--- src/rtl/buf_cipher_adapter.sv ---
// Sector sequencer between the SD nibble buffer and the GOST core: packs 16 nibbles
// per 64-bit block, runs the cipher, and writes the result back to the same locations.
module buf_cipher_adapter #(
  parameter int unsigned BLOCKS = 64
) (
  input  logic        iclk,
  input  logic        irst,
  input  logic        istart,
  output logic        obusy,
  output logic        odone,
  output logic [9:0]  oaddr,
  input  logic [3:0]  irdata,
  output logic [3:0]  owdata,
  output logic        owrite_en,
  output logic [63:0] oblock,
  output logic        ocipher_start,
  input  logic [63:0] iblock,
  input  logic        icipher_done
);

  typedef enum logic [2:0] {IDLE, READ, START, WAIT, WRITE, DONE} state_t;

  localparam logic [5:0] LAST_BLK = 6'(BLOCKS - 1);

  state_t      state_q;
  logic [5:0]  b_q;
  logic [3:0]  j_q;
  logic        rd_valid_q;
  logic        rd_tail_q;
  logic [63:0] res_q;
  logic [9:0]  addr_q;
  logic [3:0]  wdata_q;
  logic        we_q;
  logic [63:0] blk_q;
  logic        cstart_q;
  logic        busy_q;
  logic        done_q;

  always_ff @(posedge iclk) begin
    if (irst) begin
      state_q    <= IDLE;
      b_q        <= '0;
      j_q        <= '0;
      rd_valid_q <= 1'b0;
      rd_tail_q  <= 1'b0;
      res_q      <= '0;
      addr_q     <= '0;
      wdata_q    <= '0;
      we_q       <= 1'b0;
      blk_q      <= '0;
      cstart_q   <= 1'b0;
      busy_q     <= 1'b0;
      done_q     <= 1'b0;
    end else begin
      case (state_q)
        IDLE: begin
          if (istart) begin
            state_q    <= READ;
            busy_q     <= 1'b1;
            b_q        <= '0;
            j_q        <= '0;
            addr_q     <= '0;
            rd_valid_q <= 1'b0;
            rd_tail_q  <= 1'b0;
          end
        end
        READ: begin
          // Data trails the address by one cycle: the block fills MSB-first and
          // completes one cycle after the j=15 address has been issued.
          if (rd_valid_q) blk_q <= {blk_q[59:0], irdata};
          rd_valid_q <= 1'b1;
          if (rd_tail_q) begin
            state_q  <= START;
            cstart_q <= 1'b1;
          end else if (j_q == 4'd15) begin
            rd_tail_q <= 1'b1;
          end else begin
            j_q    <= j_q + 4'd1;
            addr_q <= {b_q, j_q + 4'd1};
          end
        end
        START: begin
          cstart_q <= 1'b0;
          state_q  <= WAIT;
        end
        WAIT: begin
          if (icipher_done) begin
            state_q <= WRITE;
            j_q     <= '0;
            addr_q  <= {b_q, 4'd0};
            wdata_q <= iblock[63:60];
            res_q   <= {iblock[59:0], 4'h0};
            we_q    <= 1'b1;
          end
        end
        WRITE: begin
          if (j_q == 4'd15) begin
            we_q <= 1'b0;
            if (b_q == LAST_BLK) begin
              state_q <= DONE;
              done_q  <= 1'b1;
              busy_q  <= 1'b0;
            end else begin
              state_q    <= READ;
              b_q        <= b_q + 6'd1;
              j_q        <= '0;
              addr_q     <= {b_q + 6'd1, 4'd0};
              rd_valid_q <= 1'b0;
              rd_tail_q  <= 1'b0;
            end
          end else begin
            j_q     <= j_q + 4'd1;
            addr_q  <= {b_q, j_q + 4'd1};
            wdata_q <= res_q[63:60];
            res_q   <= {res_q[59:0], 4'h0};
          end
        end
        DONE: begin
          done_q  <= 1'b0;
          state_q <= IDLE;
        end
        default: state_q <= IDLE;
      endcase
    end
  end

  assign obusy         = busy_q;
  assign odone         = done_q;
  assign oaddr         = addr_q;
  assign owdata        = wdata_q;
  assign owrite_en     = we_q;
  assign oblock        = blk_q;
  assign ocipher_start = cstart_q;

endmodule

--- config.mk ---
export PLATFORM = ihp-sg13g2
export DESIGN_NAME = buf_cipher_adapter
export DESIGN_NICKNAME = d
export VERILOG_FILES = /design/src/rtl/buf_cipher_adapter.sv
export SDC_FILE = /design/constraint.sdc
export NUM_CORES = 1
export LEC_CHECK = 0
export BUFFER_PORTS_ARGS = -buffer_cell sg13g2_buf_2
export CORE_MARGIN = 24
export CORE_UTILIZATION = 51
export CTS_CLUSTER_DIAMETER = 50
export DETAILED_ROUTE_END_ITERATION = 7
export PLACE_DENSITY_LB_ADDON = 0.05
export SLEW_MARGIN = 20
export SYNTH_ARGS = -nofsm -noshare
export SYNTH_HDL_FRONTEND = slang
export SYNTH_SLANG_ARGS = --single-unit
--- constraint.sdc ---
create_clock -name iclk -period 1.1 [get_ports iclk]
set_input_delay 0.22 -clock iclk [delete_from_list [all_inputs] [get_ports iclk]]
set_output_delay 0.22 -clock iclk [all_outputs]
set_load 0.05 [all_outputs]
==> results_dict.tcl, run 1 <==
set metrics [dict create \
    status "finished with violations" \
    violations "max-fanout violations, negative setup slack" \
    nNetsFinal 1377 \
    combPwrFrac 0.053 \
    max_freq_mhz 863 \
    grt_pass1_vias 6977 \
    rsz0062_at_grt "true" \
    n_antenna_cell 0 \
    cts_root_buffer "buf_8" \
    vias_per_cell 5.32 \
    cts_htree_levels 5 \
    crit_required_ns 1.32 \
    syn2layout_area_growth_pct 49.5 \
    worstSetupEndpointType "flip-flop" \
    drt.antenna.violating_nets 0 \
    p_int_mw 12.3 \
    yosysSeqAreaShare 0.538 \
    hold_viol 0 \
    wl_per_cell_um 24.4 \
    grt_pass1_wl_um 45800 \
    grt_antenna_before_repair 0 \
    postSynthAreaPerCell_um2 16.8 \
    holdCritStartpoint "irdata[3]" \
    worstReg2RegStart "oaddr[2]" \
    io_buffers 153 \
    total_leakage_power_nw 558 \
    globalRoute.totalOverflow 0 \
    worstRegToRegCells 8 \
    start_kind "flip-flop" \
    synth_ff_type "dfrbpq_1" \
    cts_num_sinks 153 \
    tns_ns -1.42 \
    switchingPower_mw 2.33 \
    clk_path_buf_depth 3 \
    vdd_drop_max_v 0.0156 \
    hold_class "input pin to flip-flop" \
    pwr-share-clk 0.427 \
    die_area_um2 45500 \
    whs_ns 0.0406 \
    drc_errors 0 \
    crit_fanout 5 \
    yosysTopAreaCellShare 0.538 \
    fanout_violations 1 \
    syn-cell-area_um2 13900 \
    die_w_um 213 \
    drv_cap 0 \
    firstDrtPassIters 5 \
    setup_ws_ns -0.0588 \
    power_density_nw_per_um2 701 \
    fin_crit_sh 1.05 \
    yosysWarningCount 1 \
    netlist_top_cells_count "153 x dfrbpq_1, 144 x nor2_1, 139 x nand2_1" \
    vias 6973 \
    cp.arrival_ns 1.38 \
    std_cell_rows 43 \
    setup_viol 47 \
    slew_headroom 0.902 \
    start_util 0.519 \
    synthTopCellsByArea "dfrbpq_1 54%, mux2_1 8.1%, nor2_1 7.5%" \
    dp_hpwl_um 23100 \
    whs_path_depth 3 \
    cts_tree "done" \
    hold_end "oblock[3]" \
    clk_latency_ns 0.37 \
    gp_congestion 0.538 \
    fin_crit_ns 1.16 \
    yosysUniqueCellTypes 36 \
    r2r_slack_ns -0.06 \
    r2r_end "oaddr[3]" \
    synth.most_common_cell "dfrbpq_1" \
    crit_type "flip-flop to flip-flop" \
    drt-total-wl_um 31900 \
    die_h_um 213 \
    tap_cells 0 \
    synth_seq_cells 153 \
    syn_inst 829 \
    coreArea_um2 26800 \
    finClkSkew_ns 0.0109 \
    switching_share 0.160 \
    worst_slew_pin_slew_ns 0.247 \
    cts_buffers 49 \
    grt_max_degree 17 \
    maxSlewViolCount 0 \
    seqPwrFrac 0.520 \
    synth_top_area_cell "dfrbpq_1" \
    drt_iter0_drc 407 \
    cts_hold_buf 0 \
    grt_use_total 0.0874 \
    path_clk_slew_ns 0.03 \
    drive_gt1_frac 0.375 \
    io_pins 154 \
]
## metal layers
layer	track usage	wire length [µm]
Metal5	0	0
Metal4	0	883
Metal3	0.137	13300
Metal2	0.222	17700
## sequential cells by signal (all words and copies together) (netlist names), 3 cells and up
register	flops
oaddr	10
b_q	6
owdata	4
res_q	60
oblock	64
state_q	3
## how the worst max path moves through the flow
stage | startpoint | endpoint | slack (ns) | cells after the start
2_1_floorplan | oaddr[0] | oaddr[7] | -0.18 | 10
3_3_place_gp | state_q[0] | res_q[58] | -0.05 | 9
3_5_place_dp | state_q[2] | res_q[51] | -0.17 | 9
4_1_cts | oaddr[3] | oaddr[3] | -0.04 | 7
5_1_grt | oaddr[2] | oaddr[3] | -0.16 | 8
6_report | oaddr[2] | oaddr[3] | -0.06 | 8
## final cells by class
type	count	area, µm²
Sequential cell	153	7510
Clock buffer	50	1510
Tie cell	153	1110
Clock inverter	7	38.1
Inverter	8	45.4
Fill cell	1101	6010
Timing Repair Buffer	346	4300
Multi-Input combinational cell	594	6320
## logic make-up (layout without fill, tap and decap cells)
family	Yosys count	after routing	synth area share
DFF	153	153	0.538
other	1	153	0.000521
muxes	62	62	0.0807
xor gates and xnor gates	1	1	0.00104
buffers and inverters	81	411	0.0598
AOI/OAI and AO/OA	118	118	0.0807
and+or+nand+nor	413	413	0.239
## metrics by stage
| stage | instances | utilization | power (mW) | instance area, µm² | setup slack, ns |
|---|---|---|---|---|---|
| final | 1311 | 0.776 | 14.6 | 20800 | -0.0588 |
| after global routing | 1311 | 0.776 | 15.0 | 20800 | -0.161 |
| after CTS | 1292 | 0.721 | 14.6 | 19300 | -0.0378 |
| after detailed placement | 1231 | 0.648 | 8.30 | 17400 | -0.170 |
| after global placement | 1229 | 0.647 | 8.31 | 17400 | -0.0452 |
| after floorplan | 981 | - | 8.06 | 15100 | -0.176 |
## placed cells by master, fill, tap and decap left out, types with 4 or more instances in the layout
cell / Yosys / routed
nand2_1: 139 / 102
nor2_1: 144 / 82
nor2b_1: 7 / 7
a21oi_1: 87 / 50
a21o_1: 5 / 4
nand2_2: 0 / 37
buf_1: 20 / 86
nor4_1: 6 / 5
nand3_1: 9 / 9
inv_1: 7 / 14
mux2_1: 62 / 61
nand2b_1: 6 / 6
buf_2: 34 / 188
dfrbpq_1: 153 / 146
a21oi_2: 2 / 39
nor3_1: 71 / 51
nor2_2: 3 / 65
tiehi: 1 / 153
buf_8: 3 / 76
buf_4: 15 / 13
nand4_1: 4 / 4
o21ai_1: 14 / 14
nor3_2: 1 / 21
dfrbpq_2: 0 / 7
a22oi_1: 8 / 8
buf_16: 1 / 33
## power groups by stage
stage               clock, mW  sequential (mW)  combinational [mW]
floorplan                   0             7.69               0.363
global placement            0             7.66               0.648
detailed placement          0             7.66               0.645
CTS                      6.30             7.60               0.675
global route             6.55             7.60               0.848
finish                   6.24             7.60               0.780
## critical path, cell delays in order, from the launching register on
cell and delay [ns]:
dfrbpq_2 0.18, nand4_1 0.12, buf_2 0.12, buf_1 0.07, nor3_1 0.10, a221oi_1 0.07, buf_2 0.12, and2_2 0.10
a221oi_1 0.13
## timing repair
item / CTS / global route
endpoints found under the setup margin: 74 / 125
resized for setup: 65 / 213
pin swaps: 4 / 55
setup buffers: 5 / 21
(Power assumes the default switching activity.)
==> inputs of run 2 (changes only) <==
Settings changed: ABC_AREA set to 1, CORE_UTILIZATION 51 to 50.
==> run 2 against run 1 <==
The run still ends with max-fanout violations, negative setup slack unresolved. Hold slack better by 0.011 ns. Critical path depth up 1. Clock-buffer cell count unchanged. Synthesized cell count up 0.72%. Core utilization down 2.1 points. Sequential power up 30%. Critical endpoint is now oblock[33]. Highest routed layer is now Metal5.
==> results_dict.tcl, run 2 <==
set metrics [dict create \
    synth.most_common_cell "a21oi_1" \
    p_int_mw 16.8 \
    wl_per_cell_um 22.6 \
    r2r_end "oblock[33]" \
    yosys.area_share.simple 0.121 \
    crit_required_ns 1.33 \
    syn_inst 835 \
    seqPwrFrac 0.439 \
    synthXorXnorAreaFrac 0.00536 \
    finClkSkew_ns 0.00495 \
    drt_iter0_drc 226 \
    hold_class "input pin to flip-flop" \
    fanout_violations 1 \
    synth_seq_cells 153 \
    post-route-util 0.755 \
    drv_cap 0 \
    syn2layout_area_growth_pct 45.3 \
    setup_viol 8 \
    synth_ff_type "dfrbpq_1" \
    firstDrtPassIters 4 \
    yosysWarningCount 1 \
    synth_compound_area_frac 0.228 \
    slew_headroom 0.913 \
    yosysTopAreaCellShare 0.553 \
    grt_use_total 0.0815 \
    std_cell_rows 42 \
    gp_congestion 0.544 \
    wl_metal3_um 12500 \
    die_area_um2 45200 \
    muxShareOfSynthArea 0 \
    total_leakage_power_nw 565 \
    die_w_um 213 \
    worstReg2RegStart "state_q[2]" \
    drt-total-wl_um 29500 \
    cts_num_sinks 153 \
    grt_antenna_before_repair 0 \
    place_area_um2 16700 \
    pwr-share-clk 0.278 \
    cp_top_family "buffers and inverters" \
    worst_slew_pin_slew_ns 0.218 \
    grt_max_degree 17 \
    routed-wl-metal4_um 528 \
    tap_cells 0 \
    grt_pass1_vias 6762 \
    max_freq_mhz 846 \
    cts_root_buffer "buf_8" \
    cp_slowest_cell "dfrbpq_2" \
    globalRoute.totalOverflow 0 \
    worstSetupEndpointType "flip-flop" \
    vdd_drop_max_v 0.0153 \
    switching_share 0.252 \
    crit_type "flip-flop to flip-flop" \
    fin_crit_ns 1.18 \
    cts_buffers 49 \
    fin_crit_sh 1.07 \
    holdCritStartpoint "iblock[1]" \
    layout_commonest_cell "a21oi_1" \
    worstRegToRegCells 9 \
    n_antenna_cell 0 \
    status "finished with violations" \
    hold_end "res_q[5]" \
    violations "max-fanout violations, negative setup slack" \
    cts_htree_levels 5 \
    rsz0062_at_grt "true" \
    metal2Wirelength_um 16500 \
    clk_latency_ns 0.37 \
    hold_viol 0 \
    io_pins 154 \
    synth_top_area_cell "dfrbpq_1" \
    place_ws_ns -0.0909 \
    cts_hold_buf 0 \
    dp_hpwl_um 22100 \
    crit_buf_inv 4 \
    coreArea_um2 26100 \
    cts_tree "done" \
    final_area_um2 19700 \
    maxSlewViolCount 0 \
    start_kind "flip-flop" \
    synth_comb_area_leader "compound AO/OA/AOI/OAI gates" \
    whs_path_depth 3 \
    setup_ws_ns -0.0824 \
    path_cells "inv_4, nand2_2, nor2_2, nand2_2, buf_8, buf_16, buf_16, o21ai_1, a21oi_1" \
    nNetsFinal 1370 \
    yosysUniqueCellTypes 25 \
    io_buffers 153 \
    syn-cell-area_um2 13500 \
    vias_per_cell 5.22 \
    netlist_top_cells_count "204 x a21oi_1, 153 x dfrbpq_1, 125 x o21ai_1" \
    fillers 1137 \
    clk_path_buf_depth 3 \
    synthTopCellsByArea "dfrbpq_1 55%, a21oi_1 14%, o21ai_1 8.4%" \
    drt.antenna.violating_nets 0 \
    drc_errors 0 \
    crit_fanout 8 \
    r2r_slack_ns -0.08 \
    vias 6811 \
    power_density_nw_per_um2 1140 \
    start_util 0.520 \
    cp.arrival_ns 1.42 \
    critPathMaxStageDelay_ns 0.22 \
    combPwrFrac 0.283 \
    grt_pass1_wl_um 43000 \
    drive_gt1_frac 0.281 \
    mostFrequentLayoutCells "198 x a21oi_1, 178 x buf_2, 153 x tiehi" \
    switchingPower_mw 5.68 \
    largest_reg_flops 64 \
    postSynthAreaPerCell_um2 16.2 \
    path_clk_slew_ns 0.03 \
    die_h_um 213 \
    yosysSeqAreaShare 0.553 \
    whs_ns 0.0515 \
]
## run 2: changes by cell type after synthesis, moves of 7 or more
cell,change
nand2_2,+22
a21oi_1,+117
nand2_1,-99
inv_1,+77
nor2b_1,+62
nor2_2,+7
nor2_1,-115
buf_2,-23
mux2_1,-62
buf_1,+8
o21ai_1,+111
nor3_1,-66
## run 2: power by group through the flow
stage               clock network (mW)  logic [mW]  registers (mW)
detailed placement                   0        5.09            9.95
global placement                     0        5.02            9.93
finish                            6.25        6.38            9.89
CTS                               6.29        5.17            9.90
floorplan                            0        3.14            10.5
global route                      6.58        6.90            10.0
## run 2: logic make-up (layout without fill, tap and decap cells)
family,after synthesis,after routing
compound gates,337,337
simple gates,187,187
flops,153,153
buf+inv,152,469
xor+xnor,5,5
other cells,1,153
## run 2: cell type report
| class | instances | area [µm²] | area share |
|---|---|---|---|
| multi-input combinational | 529 | 4890 | 0.248 |
| clock inverter | 7 | 38.1 | 0.00194 |
| clock buffer | 50 | 1510 | 0.0768 |
| timing repair buffer | 323 | 4110 | 0.209 |
| sequential | 153 | 7510 | 0.381 |
| inverter | 89 | 519 | 0.0264 |
| tie | 153 | 1110 | 0.0564 |
## run 2: worst max path at each step
stage / startpoint / end / slack [ns] / cells after the start
3_5_place_dp: state_q[2] / oblock[0] / -0.09 / 10
6_report: state_q[2] / oblock[33] / -0.08 / 9
4_1_cts: state_q[2] / res_q[55] / -0.004 / 10
5_1_grt: state_q[2] / oblock[33] / -0.15 / 9
3_3_place_gp: state_q[0] / res_q[29] / -0.06 / 8
2_1_floorplan: oaddr[1] / owdata[0] / -0.02 / 9
## run 2: metrics by stage
step	TNS [ns]	power [mW]	std cells
2_1_floorplan	-0.631	13.7	987
4_1_cts	-0.00715	21.4	1282
3_5_place_dp	-1.97	15.0	1224
3_3_place_gp	-1.13	14.9	1223
6_report	-0.121	22.5	1304
5_1_grt	-4.94	23.5	1304
## run 2: worst min-delay path, cell delays in order
cell and delay (ns):
buf_2 0.06, a22oi_1 0.07, nor2_1 0.04
## run 2: timing repair
action,CTS,global route
pin swaps,3,27
resized for setup,16,135
setup buffers,1,22
gates cloned,0,0
endpoints found under the setup margin,87,132
## run 2: per-layer routing
layer | global-route usage | share of wire
Metal5 | 0 | 0.00024
Metal4 | 0.000875 | 0.018
Metal3 | 0.130 | 0.42
Metal2 | 0.203 | 0.56
==> inputs of run 3 (changes only) <==
Settings changed: BUFFER_PORTS_ARGS -buffer_cell sg13g2_buf_2 to -buffer_cell sg13g2_buf_1.
==> run 3 against run 2 <==
The run still ends with max-fanout violations, negative setup slack unresolved. Sequential power about the same. Largest power group unchanged. Cell area down 2.1%. Register-to-register slack better by 0.05 ns. Clock-buffer cell count is 1 higher. Critical path depth is the same. Critical endpoint is now oaddr[5]. Hold slack got worse by 0.0049 ns. Global-route usage is 0.23 points higher. Die area stayed put. Non-clock buffer count is 10 higher.
==> results_dict.tcl, run 3 (same netlist as run 2, synthesis figures left out) <==
set metrics [dict create \
    firstDrtPassIters 4 \
    cts_htree_levels 5 \
    worstSetupEndpointType "flip-flop" \
    fin_crit_ns 1.14 \
    crit_type "flip-flop to flip-flop" \
    finClkSkew_ns 0.00388 \
    violations "max-fanout violations, negative setup slack" \
    cts_buffers 49 \
    path_clk_slew_ns 0.03 \
    drive_gt1_frac 0.164 \
    hold_class "input pin to flip-flop" \
    drc_errors 0 \
    nNetsFinal 1380 \
    crit_fanout 5 \
    io_pins 154 \
    top_layer "Metal4" \
    clk_latency_ns 0.37 \
    tns_ns -0.351 \
    wl_per_cell_um 22.1 \
    placedCellCount 1222 \
    grt_antenna_before_repair 0 \
    worst_slew_pin_slew_ns 0.268 \
    drt_iter0_drc 226 \
    vias 6673 \
    tap_cells 0 \
    status "finished with violations" \
    grt_use_total 0.0837 \
    max_freq_mhz 881 \
    syn2layout_area_growth_pct 42.2 \
    setup_viol 17 \
    drv_cap 0 \
    drt-total-wl_um 29100 \
    std_cell_rows 42 \
    routed-wl-metal4_um 598 \
    stdcell_count 1315 \
    start_kind "flip-flop" \
    metal2Wirelength_um 16300 \
    rsz0062_at_grt "true" \
    mostFrequentLayoutCells "247 x buf_1, 197 x a21oi_1, 153 x tiehi" \
    gp_congestion 0.537 \
    globalRoute.totalOverflow 0 \
    grt_pass1_wl_um 43800 \
    vias_per_cell 5.07 \
    die_area_um2 45200 \
    maxSlewViolCount 0 \
    cts_root_buffer "buf_8" \
    start_util 0.520 \
    coreArea_um2 26100 \
    die_h_um 213 \
    fin_crit_sh 1.03 \
    power_density_nw_per_um2 1170 \
    cp.arrival_ns 1.38 \
    grt_max_degree 17 \
    largest_reg_flops 64 \
    setup_ws_ns -0.0351 \
    cts_tree "done" \
    clk_path_buf_depth 3 \
    io_buffers 153 \
    power_mw 22.6 \
    slew_headroom 0.893 \
    layout_commonest_cell "buf_1" \
    vdd_drop_max_v 0.00908 \
    dp_hpwl_um 22000 \
    hold_viol 0 \
    crit_required_ns 1.34 \
    n_antenna_cell 0 \
    die_w_um 213 \
    fanout_violations 1 \
    grt_pass1_vias 6785 \
    wl_metal3_um 12200 \
    total_leakage_power_nw 568 \
    cts_num_sinks 153 \
    drt.antenna.violating_nets 0 \
]
==> run 3: cell count changes in the layout (fill, tap and decap cells not counted), sizes merged <==
cell  previous run  this run
buf            373       384
==> run 3: layout make-up <==
class	count	area [µm²]
multi-input cells	529	4930
tie cells	153	1110
repair buffers	333	3650
fillers	1198	6790
clock buffers	51	1520
clock inverters	7	38.1
inverters	89	517
flip-flops and latches	153	7510
==> run 3: path summary, 6_finish.rpt <==
path,depth (start not counted),start,to,slack (ns)
worst max-delay path,9,oaddr[1],oaddr[5],-0.04
worst min-delay path,3,iblock[0],res_q[4],0.05
worst max register to register,9,oaddr[1],oaddr[5],-0.04
worst min register to register,2,obusy,obusy,0.28
==> run 3: where the power goes <==
group          internal (mW)  switching (mW)
registers               9.39           0.484
clock network           4.35            1.89
logic                   3.13            3.38
==> run 3: metal layers <==
metal | vias to the layer above | global-route usage
Metal1 | 3712 | -
Metal2 | 2848 | 0.212
Metal5 | - | 0
Metal4 | 0 | 0.00146
Metal3 | 113 | 0.130
==> run 3: worst max-delay path, stage by stage, from the launching register on <==
cell      delay (ns)
dfrbpq_2        0.18
nand2_2         0.06
nor3_2          0.15
buf_1           0.12
nand2_2         0.10
buf_8           0.11
nor2_1          0.10
a21oi_1         0.06
nand2_1         0.04
nor2b_1         0.10
==> run 3: timing repair <==
action,in CTS,in global routing
gates resized for setup,44,98
setup buffers,18,18
endpoints found under the hold margin,0,0
hold buffers,0,0
endpoints found under the setup margin,90,111
pin swaps,18,32
==> run 3: per-stage QoR <==
stage / setup WS (ns) / utilization / instance area, µm² / hold WS, ns
after floorplan: -0.0177 / - / 14700 / 0.279
after global placement: -0.0380 / 0.626 / 16300 / 0.272
after detailed placement: -0.110 / 0.626 / 16300 / 0.278
after CTS: -0.0638 / 0.703 / 18300 / 0.0195
after global routing: -0.136 / 0.739 / 19300 / 0.0181
final: -0.0351 / 0.739 / 19300 / 0.0466
